This design was run with modified .lib files in place of the original ASAP7 PDK's. Gate delays, capacitances and power were changed (see the excerpt below), so these are not the results of the original ASAP7. The PDK's .lef, .gds and wire RC files are unchanged.

===== src/rtl/instr_fetch_stage.sv =====
// Instruction fetch stage: owns the PC, drives a 1-cycle-latency instruction memory,
// and presents registered instructions (with decoded field slices) to the decoder.
module instr_fetch_stage #(
    parameter int unsigned     XLEN      = 32,
    parameter logic [XLEN-1:0] RESET_PC  = 32'h0000_0000,
    parameter logic [XLEN-1:0] NOP_INSTR = 32'h0000_0013
) (
    input  logic            clk,
    input  logic            rst_n,
    output logic            imem_req,
    output logic [XLEN-1:0] imem_addr,
    input  logic [XLEN-1:0] imem_rdata,
    input  logic            stall,
    input  logic            redirect_valid,
    input  logic [XLEN-1:0] redirect_pc,
    output logic            if_valid,
    output logic [XLEN-1:0] if_pc,
    output logic [XLEN-1:0] if_instr,
    output logic [6:0]      opcode,
    output logic [2:0]      func3,
    output logic            func7,
    output logic [4:0]      rd,
    output logic [4:0]      rs1,
    output logic [4:0]      rs2,
    output logic            fetch_misaligned
);

    typedef enum logic {
        RUN  = 1'b0,
        TRAP = 1'b1
    } state_t;

    state_t          state_q;
    logic [XLEN-1:0] pc_q;
    logic [XLEN-1:0] inflight_pc;
    logic [XLEN-1:0] skid_pc;
    logic [XLEN-1:0] skid_instr;
    logic            inflight;
    logic            kill;
    logic            skid_valid;
    logic            rsp_live;

    assign imem_req  = (state_q == RUN) & ~stall & ~redirect_valid;
    assign imem_addr = pc_q;
    assign rsp_live  = inflight & ~kill;

    assign opcode = if_instr[6:0];
    assign func3  = if_instr[14:12];
    assign func7  = if_instr[30];
    assign rd     = if_instr[11:7];
    assign rs1    = if_instr[19:15];
    assign rs2    = if_instr[24:20];

    always_ff @(posedge clk or negedge rst_n) begin
        if (!rst_n) begin
            state_q          <= RUN;
            pc_q             <= RESET_PC;
            inflight         <= 1'b0;
            inflight_pc      <= '0;
            kill             <= 1'b0;
            skid_valid       <= 1'b0;
            skid_pc          <= '0;
            skid_instr       <= '0;
            if_valid         <= 1'b0;
            if_pc            <= '0;
            if_instr         <= NOP_INSTR;
            fetch_misaligned <= 1'b0;
        end else begin
            kill <= 1'b0;
            if (state_q == TRAP) begin
                inflight   <= 1'b0;
                skid_valid <= 1'b0;
                if_valid   <= 1'b0;
                if_instr   <= NOP_INSTR;
            end else if (redirect_valid) begin
                // Redirect wins over stall; a response arriving now is simply not captured
                inflight   <= 1'b0;
                skid_valid <= 1'b0;
                if_valid   <= 1'b0;
                if_instr   <= NOP_INSTR;
                if (redirect_pc[1:0] != 2'b00) begin
                    state_q          <= TRAP;
                    fetch_misaligned <= 1'b1;
                end else begin
                    pc_q <= redirect_pc;
                    kill <= inflight;
                end
            end else if (stall) begin
                // No request can issue while stalled, so the skid never overflows
                inflight <= 1'b0;
                if (rsp_live) begin
                    skid_valid <= 1'b1;
                    skid_instr <= imem_rdata;
                    skid_pc    <= inflight_pc;
                end
            end else begin
                pc_q        <= pc_q + XLEN'(4);
                inflight    <= 1'b1;
                inflight_pc <= pc_q;
                if (skid_valid) begin
                    skid_valid <= 1'b0;
                    if_valid   <= 1'b1;
                    if_pc      <= skid_pc;
                    if_instr   <= skid_instr;
                end else if (rsp_live) begin
                    if_valid <= 1'b1;
                    if_pc    <= inflight_pc;
                    if_instr <= imem_rdata;
                end else begin
                    if_valid <= 1'b0;
                    if_instr <= NOP_INSTR;
                end
            end
        end
    end

endmodule


===== config.mk =====
export PLATFORM = asap7
export DESIGN_NAME = instr_fetch_stage
export DESIGN_NICKNAME = d
export VERILOG_FILES = /design/src/rtl/instr_fetch_stage.sv
export SDC_FILE = /design/constraint.sdc
export NUM_CORES = 1
export LEC_CHECK = 0
export BUFFER_PORTS_ARGS = -buffer_cell BUFx2_ASAP7_75t_R
export CORE_ASPECT_RATIO = 1.4
export CORE_MARGIN = 2
export CORE_UTILIZATION = 55
export CORNER = WC
export CTS_CLUSTER_DIAMETER = 5
export DETAILED_ROUTE_END_ITERATION = 12
export GPL_ROUTABILITY_DRIVEN = 0
export PLACE_DENSITY = 0.77
export SETUP_SLACK_MARGIN = 2.0
export SLEW_MARGIN = 20
export SYNTH_ARGS = -nofsm -noshare
export SYNTH_HDL_FRONTEND = slang
export SYNTH_SLANG_ARGS = --single-unit
export WC_NLDM_LIB_FILES = /design/modified/asap7sc7p5t_AO_RVT_SS_nldm_211120.lib /design/modified/asap7sc7p5t_INVBUF_RVT_SS_nldm_220122.lib /design/modified/asap7sc7p5t_OA_RVT_SS_nldm_211120.lib /design/modified/asap7sc7p5t_SIMPLE_RVT_SS_nldm_211120.lib /design/modified/asap7sc7p5t_SEQ_RVT_SS_nldm_220123.lib

===== constraint.sdc =====
# times in ps, capacitances in fF
create_clock -name clk -period 880 [get_ports clk]
set_input_delay 220 -clock clk [delete_from_list [all_inputs] [get_ports clk]]
set_output_delay 220 -clock clk [all_outputs]
set_load 1 [all_outputs]

===== asap7_excerpts/config.mk =====
# From asap7/config.mk (excerpt)
# A value set with ?= is a default, which the design's own settings replace.
export DONT_USE_CELLS          = *x1p*_ASAP7* *xp*_ASAP7*
export DONT_USE_CELLS          += SDF* ICG*
export MIN_ROUTING_LAYER       ?= M2
export MIN_CLK_ROUTING_LAYER   ?= M4
export MAX_ROUTING_LAYER       ?= M7

===== asap7_excerpts/tech.lef =====
# From asap7/lef/asap7_tech_1x_201209.lef (excerpt)
LAYER M1
  TYPE ROUTING ;
  DIRECTION VERTICAL ;
  PITCH 0.036 ;
  WIDTH 0.018 ;
END M1
LAYER M2
  TYPE ROUTING ;
  DIRECTION HORIZONTAL ;
  WIDTH 0.018 ;
  PITCH 0.045 0.036 ;
END M2
LAYER M3
  TYPE ROUTING ;
  DIRECTION VERTICAL ;
  PITCH 0.036 ;
  WIDTH 0.018 ;
END M3
LAYER M4
  TYPE ROUTING ;
  DIRECTION HORIZONTAL ;
  PITCH 0.048 ;
  WIDTH 0.024 ;
END M4
LAYER M5
  TYPE ROUTING ;
  DIRECTION VERTICAL ;
  PITCH 0.048 ;
  WIDTH 0.024 ;
END M5
LAYER M6
  TYPE ROUTING ;
  DIRECTION HORIZONTAL ;
  PITCH 0.064 ;
  WIDTH 0.032 ;
END M6
LAYER M7
  TYPE ROUTING ;
  DIRECTION VERTICAL ;
  PITCH 0.064 ;
  WIDTH 0.032 ;
  TYPE ROUTING ;
  DIRECTION VERTICAL ;
END M7
# From asap7/lef/asap7sc7p5t_28_R_1x_220121a.lef (excerpt)
SITE asap7sc7p5t
  CLASS CORE ;
  SIZE 0.054 BY 0.270 ;
END asap7sc7p5t

===== asap7_excerpts/setRC.tcl =====
# From asap7/setRC.tcl (excerpt)
# Resistance in kohm and capacitance in fF, per um of wire. Final timing uses extracted values instead.
set_layer_rc -layer M2 -resistance 4.62311E-02 -capacitance 1.84542E-01
set_layer_rc -layer M3 -resistance 3.63251E-02 -capacitance 1.53955E-01
set_layer_rc -layer M4 -resistance 2.03083E-02 -capacitance 1.89434E-01
set_layer_rc -layer M5 -resistance 1.93005E-02 -capacitance 1.71593E-01
set_layer_rc -layer M6 -resistance 1.18619E-02 -capacitance 1.76146E-01
set_layer_rc -layer M7 -resistance 1.25311E-02 -capacitance 1.47030E-01
set_wire_rc -signal -resistance 3.23151E-02 -capacitance 1.73323E-01
set_wire_rc -clock -resistance 5.13971E-02 -capacitance 1.44549E-01

===== asap7_excerpts/modified/cells.lib =====
/* modified .lib (not the original values) */
/* Excerpt of the modified library that the flow read. It holds, for a selection of cell families,
   the type with the most instances after synthesis (run 1). Some cells of the worst setup path
   after synthesis (run 1) are included. Some of that path's arcs have their delay table, with only
   the index points near the path's slews and loads. Further tables are examples, with their first
   few index points only. Units and nominal conditions, the same in each file, are given once. Other
   cells, attributes and tables are omitted. */
/* /design/modified/asap7sc7p5t_AO_RVT_SS_nldm_211120.lib (modified) */
library (asap7sc7p5t_AO_RVT_SS_nldm_211120) {
  delay_model : table_lookup;
  capacitive_load_unit (1,ff);
  leakage_power_unit : "1pW";
  time_unit : "1ps";
  voltage_unit : "1V";
  nom_voltage : 0.63;
  lu_table_template (delay_template_7x7_x1) {
    variable_1 : input_net_transition;
    variable_2 : total_output_net_capacitance;
  }
  power_lut_template (power_template_7x7_x1) {
    variable_1 : input_transition_time;
    variable_2 : total_output_net_capacitance;
  }
  cell (AO21x1_ASAP7_75t_R) {
    area : 0.08748;
    leakage_power () {
      value : 1818.95;
    }
    pin (Y) {
      direction : output;
      function : "(A1 * A2) + (B)";
      timing () {
        related_pin : "A1";
        timing_sense : positive_unate;
        timing_type : combinational;
        cell_rise (delay_template_7x7_x1) {
          index_1 ("5, 10, 20");
          index_2 ("0.72, 1.44");
          values ( \
            "20.8508, 25.2878", \
            "21.9178, 26.3574", \
            "23.9816, 28.3921" \
          );
        }
      }
      internal_power () {
        related_pin : "B";
        when : "(!A1 * !A2)";
        rise_power (power_template_7x7_x1) {
          index_1 ("5, 10, 20");
          index_2 ("0.72, 1.44");
          values ( \
            "0.0908241, 0.0938036", \
            "0.0881933, 0.091288", \
            "0.0833561, 0.0860944" \
          );
        }
      }
    }
    pin (A1) {
      direction : input;
      capacitance : 0.45791;
    }
    pin (A2) {
      direction : input;
      capacitance : 0.470144;
    }
    pin (B) {
      direction : input;
      capacitance : 0.470935;
    }
  }
}
/* /design/modified/asap7sc7p5t_INVBUF_RVT_SS_nldm_220122.lib (modified) */
library (asap7sc7p5t_INVBUF_RVT_SS_nldm_211120) {
  lu_table_template (delay_template_7x7_x1) {
    variable_1 : input_net_transition;
    variable_2 : total_output_net_capacitance;
  }
  cell (BUFx2_ASAP7_75t_R) {
    area : 0.0729;
    leakage_power () {
      value : 2734.55;
    }
    pin (Y) {
      direction : output;
      function : "A";
    }
    pin (A) {
      direction : input;
      capacitance : 0.531825;
    }
  }
  cell (BUFx3_ASAP7_75t_R) {
    area : 0.08748;
    pin (Y) {
      direction : output;
      function : "A";
      timing () {
        related_pin : "A";
        timing_sense : positive_unate;
        timing_type : combinational;
        cell_fall (delay_template_7x7_x1) {
          index_1 ("5, 10, 20");
          index_2 ("5.76, 11.52");
          values ( \
            "25.7272, 33.3043", \
            "26.9487, 34.5429", \
            "29.7391, 37.3396" \
          );
        }
      }
    }
    pin (A) {
      direction : input;
      capacitance : 0.617092;
    }
  }
  cell (INVx1_ASAP7_75t_R) {
    area : 0.04374;
    leakage_power () {
      value : 742.516;
    }
    pin (Y) {
      direction : output;
      function : "!A";
    }
    pin (A) {
      direction : input;
      capacitance : 0.654006;
    }
  }
  cell (INVx2_ASAP7_75t_R) {
    area : 0.05832;
    pin (Y) {
      direction : output;
      function : "!A";
      timing () {
        related_pin : "A";
        timing_sense : negative_unate;
        timing_type : combinational;
        cell_rise (delay_template_7x7_x1) {
          index_1 ("20, 40, 80");
          index_2 ("2.88, 5.76");
          values ( \
            "11.0516, 16.3412", \
            "14.8445, 20.6138", \
            "19.865, 27.9888" \
          );
        }
      }
    }
    pin (A) {
      direction : input;
      capacitance : 1.25358;
    }
  }
}
/* /design/modified/asap7sc7p5t_OA_RVT_SS_nldm_211120.lib (modified) */
library (asap7sc7p5t_OA_RVT_SS_nldm_211120) {
  lu_table_template (delay_template_7x7_x1) {
    variable_1 : input_net_transition;
    variable_2 : total_output_net_capacitance;
  }
  cell (OA21x2_ASAP7_75t_R) {
    area : 0.10206;
    leakage_power () {
      value : 2695.33;
    }
    pin (Y) {
      direction : output;
      function : "(A1 * B) + (A2 * B)";
      timing () {
        related_pin : "A1";
        timing_sense : positive_unate;
        timing_type : combinational;
        cell_rise (delay_template_7x7_x1) {
          index_1 ("5, 10, 20");
          index_2 ("1.44, 2.88");
          values ( \
            "28.0835, 33.4795", \
            "29.5074, 34.9109", \
            "32.7181, 38.0958" \
          );
        }
      }
    }
    pin (A1) {
      direction : input;
      capacitance : 0.641256;
    }
    pin (A2) {
      direction : input;
      capacitance : 0.678655;
    }
    pin (B) {
      direction : input;
      capacitance : 0.66451;
    }
  }
}
/* /design/modified/asap7sc7p5t_SIMPLE_RVT_SS_nldm_211120.lib (modified) */
library (asap7sc7p5t_SIMPLE_RVT_SS_nldm_211120) {
  lu_table_template (delay_template_7x7_x1) {
    variable_1 : input_net_transition;
    variable_2 : total_output_net_capacitance;
  }
  power_lut_template (power_template_7x7_x1) {
    variable_1 : input_transition_time;
    variable_2 : total_output_net_capacitance;
  }
  cell (AND2x2_ASAP7_75t_R) {
    area : 0.08748;
    leakage_power () {
      value : 1987.44;
    }
    pin (Y) {
      direction : output;
      function : "(A * B)";
      timing () {
        related_pin : "A";
        timing_sense : positive_unate;
        timing_type : combinational;
        cell_rise (delay_template_7x7_x1) {
          index_1 ("5, 10, 20");
          index_2 ("1.44, 2.88, 5.76");
          values ( \
            "25.7818, 30.9513, 40.0564", \
            "27.081, 32.2479, 41.3594", \
            "29.4677, 34.6186, 43.7272" \
          );
        }
      }
    }
    pin (A) {
      direction : input;
      capacitance : 0.501196;
    }
    pin (B) {
      direction : input;
      capacitance : 0.549235;
    }
  }
  cell (NAND2x1_ASAP7_75t_R) {
    area : 0.08748;
    leakage_power () {
      value : 1478.86;
    }
    pin (Y) {
      direction : output;
      function : "(!A) + (!B)";
      timing () {
        related_pin : "A";
        timing_sense : negative_unate;
        timing_type : combinational;
        cell_rise (delay_template_7x7_x1) {
          index_1 ("5, 10, 20");
          index_2 ("0.72, 1.44, 2.88");
          values ( \
            "8.45387, 11.1345, 16.3827", \
            "9.38246, 12.0861, 17.3561", \
            "11.3804, 14.0676, 19.3379" \
          );
        }
      }
      internal_power () {
        related_pin : "B";
        rise_power (power_template_7x7_x1) {
          index_1 ("5, 10");
          index_2 ("0.72, 1.44, 2.88");
          values ( \
            "0.207478, 0.213967, 0.218688", \
            "0.198957, 0.207082, 0.21271" \
          );
        }
      }
    }
    pin (A) {
      direction : input;
      capacitance : 0.887903;
    }
    pin (B) {
      direction : input;
      capacitance : 0.887466;
    }
  }
  cell (NOR2x1_ASAP7_75t_R) {
    area : 0.08748;
    leakage_power () {
      value : 1947.64;
    }
    pin (Y) {
      direction : output;
      function : "(!A * !B)";
      timing () {
        related_pin : "A";
        timing_sense : negative_unate;
        timing_type : combinational;
        cell_rise (delay_template_7x7_x1) {
          index_1 ("5, 10");
          index_2 ("0.72, 1.44");
          values ( \
            "10.598, 14.132", \
            "11.8384, 15.3987" \
          );
        }
      }
    }
    pin (A) {
      direction : input;
      capacitance : 1.04363;
    }
    pin (B) {
      direction : input;
      capacitance : 1.06078;
    }
  }
  cell (OR3x1_ASAP7_75t_R) {
    area : 0.08748;
    pin (Y) {
      direction : output;
      function : "(A) + (B) + (C)";
      timing () {
        related_pin : "C";
        timing_sense : positive_unate;
        timing_type : combinational;
        cell_fall (delay_template_7x7_x1) {
          index_1 ("5, 10");
          index_2 ("0.72, 1.44");
          values ( \
            "32.3502, 36.4933", \
            "33.2124, 37.3595" \
          );
        }
      }
    }
    pin (A) {
      direction : input;
      capacitance : 0.450327;
    }
    pin (B) {
      direction : input;
      capacitance : 0.41894;
    }
    pin (C) {
      direction : input;
      capacitance : 0.419368;
    }
  }
  cell (OR4x1_ASAP7_75t_R) {
    area : 0.10206;
    leakage_power () {
      value : 1456.46;
    }
    pin (Y) {
      direction : output;
      function : "(A) + (B) + (C) + (D)";
    }
    pin (A) {
      direction : input;
      capacitance : 0.45427;
    }
    pin (B) {
      direction : input;
      capacitance : 0.418102;
    }
    pin (C) {
      direction : input;
      capacitance : 0.414799;
    }
    pin (D) {
      direction : input;
      capacitance : 0.430456;
    }
  }
  cell (TIEHIx1_ASAP7_75t_R) {
    area : 0.04374;
    leakage_power () {
      value : 1.07209;
    }
    pin (H) {
      direction : output;
      function : "1";
    }
  }
}
/* /design/modified/asap7sc7p5t_SEQ_RVT_SS_nldm_220123.lib (modified) */
library (asap7sc7p5t_SEQ_RVT_SS_nldm_220123) {
  lu_table_template (delay_template_7x7) {
    variable_1 : input_net_transition;
    variable_2 : total_output_net_capacitance;
  }
  power_lut_template (passive_power_template_7x1) {
    variable_1 : input_transition_time;
  }
  cell (DFFASRHQNx1_ASAP7_75t_R) {
    area : 0.37908;
    leakage_power () {
      value : 6447.07;
    }
    pin (QN) {
      direction : output;
      function : "IQN";
      timing () {
        related_pin : "CLK";
        timing_sense : non_unate;
        timing_type : rising_edge;
        cell_rise (delay_template_7x7) {
          index_1 ("5, 10");
          index_2 ("0.72, 1.44, 2.88");
          values ( \
            "63.3453, 70.1752, 81.5005", \
            "64.8926, 71.7348, 83.0568" \
          );
        }
      }
    }
    pin (CLK) {
      direction : input;
      capacitance : 0.407943;
      internal_power () {
        when : "(!D * !RESETN * !SETN * !QN)";
        rise_power (passive_power_template_7x1) {
          index_1 ("5, 10, 20");
          values ( \
            "0.178305, 0.176985, 0.174893" \
          );
        }
      }
    }
    pin (D) {
      direction : input;
      capacitance : 0.496142;
    }
    pin (RESETN) {
      direction : input;
      capacitance : 0.661783;
    }
    pin (SETN) {
      direction : input;
      capacitance : 0.964825;
    }
    ff (IQN,IQNN) {
      clear : "!SETN";
      clocked_on : "CLK";
      next_state : "!D";
      preset : "!RESETN";
    }
  }
}

(results with the modified .lib)
# Cells and area after synthesis (run 1), for the excerpt's cell types
[synth_cells_by_type] cell_type="DFFASRHQNx1" count=198 total_area_um2=75.058
[synth_cells_by_type] cell_type="INVx1" count=146 total_area_um2=6.386
[synth_cells_by_type] cell_type="AO21x1" count=121 total_area_um2=10.585
[synth_cells_by_type] cell_type="BUFx2" count=117 total_area_um2=8.529
[synth_cells_by_type] cell_type="NAND2x1" count=102 total_area_um2=8.923
[synth_cells_by_type] cell_type="OA21x2" count=80 total_area_um2=8.165
[synth_cells_by_type] cell_type="NOR2x1" count=73 total_area_um2=6.386
[synth_cells_by_type] cell_type="OR4x1" count=20 total_area_um2=2.041
[synth_cells_by_type] cell_type="OR3x1" count=14 total_area_um2=1.225
[synth_cells_by_type] cell_type="AND2x2" count=13 total_area_um2=1.137
[synth_cells_by_type] cell_type="BUFx3" count=9 total_area_um2=0.787
[synth_cells_by_type] cell_type="INVx2" count=1 total_area_um2=0.058
[synth_cells_by_type] cell_type="TIEHIx1" count=1 total_area_um2=0.044
[synth_cells_by_type] cell_type="other types (19)" count=151 total_area_um2=17.919
[synth_cells_by_type] cell_type="all cells" count=1046 total_area_um2=147.243

# Slew, load and delay along the worst setup path after synthesis (run 1)
# Ideal clock, no wire load.
[synth_launch] kind="input to output" port_arrival_ps=220.0
[synth_path_arcs] cell_type="OR3x1" arc="C -> Y" edges="fall -> fall" input_slew_ps=0.0 fanout=1 output_load_fF=0.62 cell_delay_ps=30.9 out_arrival_ps=250.9
[synth_path_arcs] cell_type="BUFx3" arc="A -> Y" edges="fall -> fall" input_slew_ps=13.4 fanout=10 output_load_fF=7.10 cell_delay_ps=29.7 out_arrival_ps=280.6
[synth_path_arcs] cell_type="INVx2" arc="A -> Y" edges="fall -> rise" input_slew_ps=23.3 fanout=6 output_load_fF=3.84 cell_delay_ps=13.5 out_arrival_ps=294.0
[synth_capture] arrival_ps=294.0 required_time_ps=660.0 path_slack_ps=366.0

(results with the modified .lib)
==> results of run 1 <==
power groups by stage:
stage	logic (mW)	registers, mW	clock network [mW]
after floorplan	0.0190	0.128	0
after global placement	0.0305	0.128	0
after detailed placement	0.0306	0.128	0
after CTS	0.0307	0.126	0.173
after global routing	0.0330	0.126	0.179
final	0.0310	0.126	0.172
state kept, by name (all words and copies together) (netlist names):
signal / cells
if_pc: 32
fetch_misaligned: 1
skid_instr: 32
imem_addr: 32
if_valid: 1
skid_pc: 32
state_q: 1
inflight: 1
kill: 1
skid_valid: 1
if_instr: 32
inflight_pc: 32
metal layers:
layer,track usage,part of all wire,up-vias
M1,-,-,3820
M2,0.210,0.37,5727
M3,0.181,0.49,663
M4,0.0347,0.12,80
M5,0.0191,0.023,0
M6,0,0,0
M7,0,0,-
worst reg2reg max path, stage by stage, from the launching register on:
cell and delay (ps):
DFFASRHQNx1 77, BUFx6f 51, INVx1 16, AO21x1 27, AND3x1 105, BUFx2 75, OA211x2 52, AO21x1 20
cell usage in the layout, fill, tap and decap left out, types with 2 or more instances in the layout:
| cell | Yosys | routed |
|---|---|---|
| BUFx16f | 0 | 4 |
| TIEHIx1 | 1 | 198 |
| BUFx8 | 0 | 3 |
| AO22x1 | 14 | 14 |
| AOI21x1 | 9 | 9 |
| BUFx6f | 1 | 5 |
| BUFx2 | 117 | 197 |
| OA211x2 | 37 | 37 |
| OR3x1 | 14 | 14 |
| OAI21x1 | 9 | 9 |
| NAND2x1 | 102 | 102 |
| DFFASRHQNx1 | 198 | 198 |
| OA21x2 | 80 | 80 |
| INVx3 | 0 | 7 |
| AND3x1 | 11 | 11 |
| OAI22x1 | 5 | 5 |
| OR2x2 | 7 | 7 |
| NOR3x1 | 3 | 3 |
| AO21x1 | 121 | 121 |
| OR5x1 | 3 | 3 |
| OR4x1 | 20 | 20 |
| INVx2 | 1 | 3 |
| AOI22x1 | 8 | 8 |
| INVx1 | 146 | 146 |
| AND2x2 | 13 | 13 |
| NOR2x1 | 73 | 73 |
| AND4x1 | 2 | 2 |
| AO32x1 | 36 | 36 |
| BUFx10 | 0 | 16 |
how the worst min path moves through the flow:
stage                 start           end  depth (start not counted)
6_report        if_instr[4]   if_instr[4]                          1
5_1_grt        imem_addr[1]  imem_addr[1]                          1
4_1_cts         if_instr[0]   if_instr[0]                          1
3_5_place_dp    if_instr[0]   if_instr[0]                          1
3_3_place_gp    if_instr[0]   if_instr[0]                          1
2_1_floorplan   if_instr[1]   if_instr[1]                          1
stage by stage:
step                      hold slack [ps]  cells
after floorplan                      65.7   1243
after global placement               69.9   1459
after detailed placement             70.7   1459
after CTS                            70.5   1491
after global routing                 73.5   1499
final                                71.4   1499
logic make-up (layout without fill, tap and decap cells):
logic type | after synthesis | count (layout) | synth area share
AO/OA/AOI/OAI | 322 | 322 | 0.228
AND/OR/NAND/NOR | 251 | 251 | 0.154
flip-flops | 198 | 198 | 0.510
buffers and inverters | 274 | 388 | 0.108
other | 1 | 198 | 0.000297
area by class of cell:
type / instances / area [um2] / share of cell area
sequential: 198 / 75.1 / 0.436
multi-input combinational: 573 / 56.2 / 0.326
timing repair buffer: 209 / 17.0 / 0.0987
tie: 198 / 8.66 / 0.0503
inverter: 147 / 6.44 / 0.0374
tap: 142 / 4.14 / 0.0240
clock buffer: 21 / 3.97 / 0.0230
clock inverter: 11 / 0.816 / 0.00474
==> qor.csv, run 1 <==
metric,value,unit
outcome,completed,
drive_above_1_share,0.282,
cp-endpoint,imem_req,
dpl.hpwl,2.24,mm
worstPathRequired,660,ps
fp.dieArea,416,um2
yosysSeqAreaShare,0.510,
clock_latency,94,ps
switching_share,0.282,
path_max_fanout,47,
crit_cells,5,
grt_pass1_vias,9188,
postCtsSetupBuffers,0,
viasPerCell,6.86,
wl_m4,369,um
wire_per_inst,2.10,um
max_stage_delay,92,ps
place.port_buffers,192,
path_buf_inv,4,
area_growth,17.0,%
max-vdd-ir-drop,1190,uV
tritoncts.num_buffers,17,
ys_ff_latch,198,
combPwrFrac,0.094,
intPower,234,uW
path_clk_slew,19,ps
startpoint,redirect_valid,
initial_utilization,0.558,
syn_area_per_cell,0.141,um2
ys_types,32,
drt-initial-drc-count,325,
yosysMostFrequentCell,DFFASRHQNx1,
grt_start_max_net_pins,130,
place_area,165,um2
synthArstFlopShare,1.00,
synth_top_cell_by_area,DFFASRHQNx1,
routedLengthm2,1.17,mm
fp.dieH,23.4,um
synthTopCellsByArea,"DFFASRHQNx1 (51%), AO21x1 (7.2%), NAND2x1 (6.1%)",
netlist_instances,1046,
critPathSlowestCell,BUFx2,
power,329,uW
path_delay_family,buffers and inverters,
gr-total-overflow,0,
hold_viol_final,0,
worst_setup_path_start_kind,input port,
clockBufferDepth,2,
design_area,172,um2
drv_cap,0,
fin_tns_setup,0,ps
post-place-ws,216,ps
powerDensity,1910,mW/mm2
worstPathCellList,BUFx2 > BUFx2 > OR3x1 > INVx2 > BUFx2,
yosysWarnings,1,
cp_data_arrival_time,421,ps
clock_sinks,198,
hold_path_class,reg -> reg,
hold_buffers,0,
ant_nets,0,
cts-root-buf,BUFx4,
rsz0062_at_grt,no,
path_class,in -> out,
grt_first_pass_wirelength,4.96,mm
dr_wl_m3,1.54,mm
p_leak,2510,nW
cts_max_level,4,
cts_tree,built,
nFillCells,1415,
finalSetupViolations,0,
tightestPinTransition,263,ps
rows,71,
r2r_setup_slack,426,ps
synth-main-ff-cell,DFFASRHQNx1,
synthTopCellsByCount,"DFFASRHQNx1 (198), INVx1 (146), AO21x1 (121)",
die_w,17.8,um
clockPowerShare,0.522,
io_pins,193,
track_usage,0.0907,
diodes,0,
regToRegStartpoint,skid_valid,
drt_drc_violations_left,0,
critPathCaptureType,primary output,
drt_wl_total,3.15,mm
finalCriticalPeriod,641,ps
dr.pass1.iters,4,
yosysTopAreaCellShare,0.510,
cts_resized,0,
vias,10300,
r2r-end,if_pc[4],
fmax,1560,MHz
power_frac_seq,0.384,
timing.final.crit_share,0.728,
fin_nets,1412,
final_core_util,0.653,
slew_headroom,0.179,
rr_worst_depth,7,
setup_ws,239,ps
critPathMostFrequentCell,BUFx2,
coreArea,264,um2
finClkSkew,7.26,ps
slew_violations,0,
p_sw,92.6,uW
synth.cell_area,147,um2
(Power assumes the default switching activity.)
==> run 2: changes to the inputs <==
Settings changed: CORE_UTILIZATION 55 to 52.
Clock period 880 ps to 540 ps, I/O delays scaled along.
(results with the modified .lib)
==> run 2 against run 1 <==
  * Worst setup slack lost 120 ps
  * Clock skew shrank 0.44 ps
  * Wire length grew 1.0%
  * Critical path type is now reg -> out
  * Largest cell class unchanged
==> qor.csv, run 2 (same netlist as run 1, synthesis figures left out) <==
metric,value,unit,change
outcome,completed,,
drive_above_1_share,0.282,,-0.000529
powerDensity,3030,mW/mm2,+59%
postCtsSetupBuffers,0,,unchanged
final_common_cell,BUFx2,,
rows,73,,+2.8%
finalSetupViolations,0,,unchanged
design_area,171,um2,-0.54%
hold_path_class,in -> async,,
critPathSlowestCell,DFFASRHQNx1,,
finClkSkew,6.82,ps,-0.443 ps
worstPathCellList,INVx1 > OR3x1 > INVx2 > BUFx2,,
place_area,166,um2,+0.47%
switching_share,0.284,,+0.00210
place.port_buffers,192,,unchanged
grt_start_max_net_pins,129,,-0.77%
cts_max_level,4,,unchanged
path_max_fanout,6,,-87%
intPower,370,uW,+58%
vias,10400,,+1.0%
cts_tree,built,,
diodes,0,,unchanged
ant_nets,0,,unchanged
coreArea,279,um2,+5.6%
slew_violations,0,,unchanged
rsz0062_at_grt,no,,
timing.final.crit_share,0.783,,
worst_setup_path_start_kind,flip-flop,,
combPwrFrac,0.096,,+0.002
dr.pass1.iters,4,,unchanged
area_growth,16.4,%,
cts_resized,0,,unchanged
critPathCaptureType,primary output,,
io_pins,193,,unchanged
max-vdd-ir-drop,1580,uV,+32%
fin_tns_setup,0,ps,unchanged
tritoncts.num_buffers,17,,unchanged
hold_viol_final,0,,unchanged
worstPathRequired,405,ps,-255 ps
clock_sinks,198,,unchanged
grt_first_pass_wirelength,4.95,mm,-0.26%
cts-root-buf,BUFx4,,
max_stage_delay,92,ps,about the same
cp_data_arrival_time,288,ps,-133 ps
fp.dieArea,436,um2,+4.6%
clock_latency,95,ps,about the same
fmax,2360,MHz,
path_class,reg -> out,,
track_usage,0.0872,,-0.00347
power_frac_seq,0.395,,+0.011
final_core_util,0.615,,-0.0382
dpl.hpwl,2.26,mm,+1.2%
viasPerCell,6.92,,+0.85%
wire_per_inst,2.12,um,+0.81%
fin_nets,1413,,+0.071%
fp.dieH,23.9,um,+2.4%
slew_headroom,0.263,,+0.0836
final_cell_mix,"BUFx2 (204), DFFASRHQNx1 (198), TIEHIx1 (198)",,
p_sw,148,uW,+59%
clockBufferDepth,2,,unchanged
drt_wl_total,3.18,mm,+1.0%
drt_drc_violations_left,0,,unchanged
tightestPinTransition,236,ps,-26.8 ps
die_w,18.2,um,+2.2%
drv_cap,0,,unchanged
initial_utilization,0.528,,-0.0298
p_leak,2450,nW,-2.5%
hold_buffers,0,,unchanged
power,520,uW,+58%
finalCriticalPeriod,423,ps,
grt_pass1_vias,9352,,+1.8%
clockPowerShare,0.509,,-0.013
drt-initial-drc-count,281,,-14%
path_clk_slew,18,ps,about the same
gr-total-overflow,0,,unchanged
[run 2: layout make-up]
type	instances	area (um2)
tie cells	198	8.66
multi-input cells	573	56.2
repair buffers	210	16.3
clock inverters	9	0.627
clock buffers	21	3.76
fillers	1516	107
well taps	146	4.26
inverters	147	6.44
flip-flops and latches	198	75.1
[run 2: worst paths after layout]
path / startpoint / end / slack (ps) / cells after the start
setup reg to reg: imem_addr[10] / imem_addr[30] / 141 / 5
hold reg to reg: if_instr[4] / if_instr[4] / 70 / 1
min in group clk: stall / skid_valid / 62 / 2
max in group asynchronous: rst_n / if_pc[4] / 346 / 2
hold / removal: rst_n / if_instr[8] / 44 / 1
setup / recovery: state_q / imem_req / 117 / 4
[run 2: metal layers]
| layer | vias to the layer above | GRT usage | routed length (um) |
|---|---|---|---|
| M3 | 733 | 0.170 | 1510 |
| M4 | 84 | 0.0400 | 442 |
| M6 | 0 | 0 | 0 |
| M2 | 5761 | 0.197 | 1140 |
| M1 | 3820 | - | - |
| M7 | - | 0 | 0 |
| M5 | 0 | 0.0219 | 89 |
[run 2: power by group through the flow]
stage	Sequential, mW	Clock [mW]	Combinational (mW)
after floorplan	0.208	0	0.0301
after global placement	0.209	0	0.0490
after detailed placement	0.209	0	0.0494
after CTS	0.205	0.267	0.0496
after global routing	0.205	0.278	0.0531
final	0.205	0.265	0.0499
[run 2: metrics by stage]
step	std cells	hold slack (ps)	worst slack (ps)
3_3_place_gp	1470	70.5	92.7
2_1_floorplan	1243	65.7	148
6_report	1502	44.4	117
5_1_grt	1502	43.7	102
3_5_place_dp	1470	69.7	84.5
4_1_cts	1500	47.2	114
[run 2: worst max-delay path: cells and delay by family (launching register included)]
kind          cells  cell delay, ps
flops             1              92
buf+inv           3              59
simple gates      1              40
==> run 3: changes to the inputs <==
Clock period 540 ps to 370 ps, I/O delays scaled along.
(results with the modified .lib)
==> run 3 against run 2 <==
  * Critical path type is now reg -> reg
  * Final area is 1.7% higher
  * Via count is 0.36% higher
  * Die area stayed put
  * Clock skew is 0.99 ps higher
  * Highest routed layer unchanged
  * Cell count is 1.8% higher
  * Critical path depth is 1 higher
==> qor.csv, run 3 (same netlist as run 1, synthesis figures left out) <==
metric,value,unit,change
power,765,uW,+47%
vias,10400,,+0.36%
fp.dieH,23.9,um,unchanged
wire_per_inst,2.09,um,-1.5%
cts_tree,built,,
routedLengthm2,1.14,mm,about the same
worst_setup_path_start_kind,flip-flop,,
io_pins,193,,unchanged
diodes,0,,unchanged
startpoint,imem_addr[12],,
slew_violations,0,,unchanged
drt_drc_violations_left,0,,unchanged
gr-total-overflow,0,,unchanged
finalSetupViolations,0,,unchanged
path_class,reg -> reg,,
powerDensity,4390,mW/mm2,+45%
clock_latency,96,ps,about the same
final_core_util,0.625,,+0.0101
grt_first_pass_wirelength,4.98,mm,+0.57%
p_leak,2570,nW,+5.1%
clock_sinks,198,,unchanged
coreArea,279,um2,unchanged
dr.pass1.iters,4,,unchanged
drt_wl_total,3.19,mm,+0.25%
grt_start_max_net_pins,129,,unchanged
wl_m4,432,um,-2.3%
viasPerCell,6.82,,-1.4%
dr_wl_m3,1.54,mm,+1.9%
hold_viol_final,0,,unchanged
post-place-ws,13.0,ps,-71.6 ps
path_clk_slew,19,ps,about the same
cts_max_level,4,,unchanged
fin_cells,1529,,+1.8%
worstPathRequired,435,ps,+30 ps
rows,73,,unchanged
place.port_buffers,192,,unchanged
timing.final.crit_share,0.971,,
slew_headroom,0.541,,+0.278
final_common_cell,BUFx2,,
dp_cells,1494,,+1.6%
path_max_fanout,6,,unchanged
finClkSkew,7.80,ps,+0.986 ps
max-vdd-ir-drop,2580,uV,+63%
nFillCells,1518,,+0.13%
drive_above_1_share,0.296,,+0.0140
ant_nets,0,,unchanged
cp_data_arrival_time,424,ps,+136 ps
area_growth,18.3,%,
finalCriticalPeriod,359,ps,
rsz0062_at_grt,no,,
hold_path_class,in -> async,,
initial_utilization,0.528,,unchanged
dpl.hpwl,2.33,mm,+3.0%
outcome,completed,,
drt-initial-drc-count,271,,-3.6%
regToRegStartpoint,imem_addr[12],,
critPathCaptureType,flip-flop,,
drv_cap,0,,unchanged
fin_nets,1440,,+1.9%
setup_ws,10.7,ps,-106 ps
tightestPinTransition,147,ps,-88.8 ps
cts-root-buf,BUFx4,,
track_usage,0.0885,,+0.00135
grt_pass1_vias,9392,,+0.43%
die_w,18.2,um,unchanged
fin_tns_setup,0,ps,unchanged
tritoncts.num_buffers,17,,unchanged
fp.dieArea,436,um2,unchanged
clockBufferDepth,2,,unchanged
final_cell_mix,"BUFx2 (223), DFFASRHQNx1 (198), TIEHIx1 (198)",,
fmax,2780,MHz,
## run 3: changes by cell type in the layout (fill, tap and decap cells not counted), sizes merged
cell / change
BUF: +27
## run 3: repair_timing
item,in CTS,in global routing
setup buffers,1,1
cloned,0,0
hold endpoints to repair,6,0
pin swaps,0,1
hold buffers,1,0
resized for setup,0,1
endpoints found under the setup margin,1,2
## run 3: layout make-up
type / count / area, um2 / area share
clock buffer: 21 / 3.86 / 0.0222
clock inverter: 9 / 0.612 / 0.00351
inverter: 147 / 6.44 / 0.0370
multi-input combinational: 573 / 56.2 / 0.323
sequential: 198 / 75.1 / 0.431
tap: 146 / 4.26 / 0.0244
tie: 198 / 8.66 / 0.0497
timing repair buffer: 237 / 19.1 / 0.110
## run 3: path summary, 6_finish.rpt
kind | endpoint | depth (start not counted) | slack, ps
worst min register to register | imem_addr[1] | 1 | 71
worst max-delay path | imem_addr[24] | 5 | 11
max in group asynchronous | if_pc[8] | 3 | 223
worst min-delay path | if_instr[13] | 2 | 17
worst max register to register | imem_addr[24] | 5 | 11
min in group clk | imem_addr[10] | 3 | 21
## run 3: routing by layer
layer | track usage | up-vias | part of all wire
M6 | 0 | 0 | 0
M7 | 0 | - | 0
M3 | 0.175 | 703 | 0.48
M5 | 0.0203 | 0 | 0.025
M4 | 0.0414 | 85 | 0.14
M2 | 0.199 | 5773 | 0.36
M1 | - | 3874 | -
## run 3: report_power, final
group	internal, mW	leakage (nW)	switching, mW	total, mW
Sequential	0.290	732	0.00747	0.298
Combinational	0.0325	1720	0.0416	0.0758
Clock	0.225	122	0.166	0.391
## run 3: critical path: stages, from the launching register on
cell	delay, ps
DFFASRHQNx1	88
OR5x1	68
OR4x1	69
OA211x2	54
AOI21x1	18
OA21x2	30
## run 3: stage by stage
step / instance area, um2 / hold WS, ps
after CTS: 173 / 15.6
after global placement: 169 / 70.4
after global routing: 174 / 9.52
final: 174 / 17.0
after detailed placement: 169 / 70.2
after floorplan: 156 / 56.5
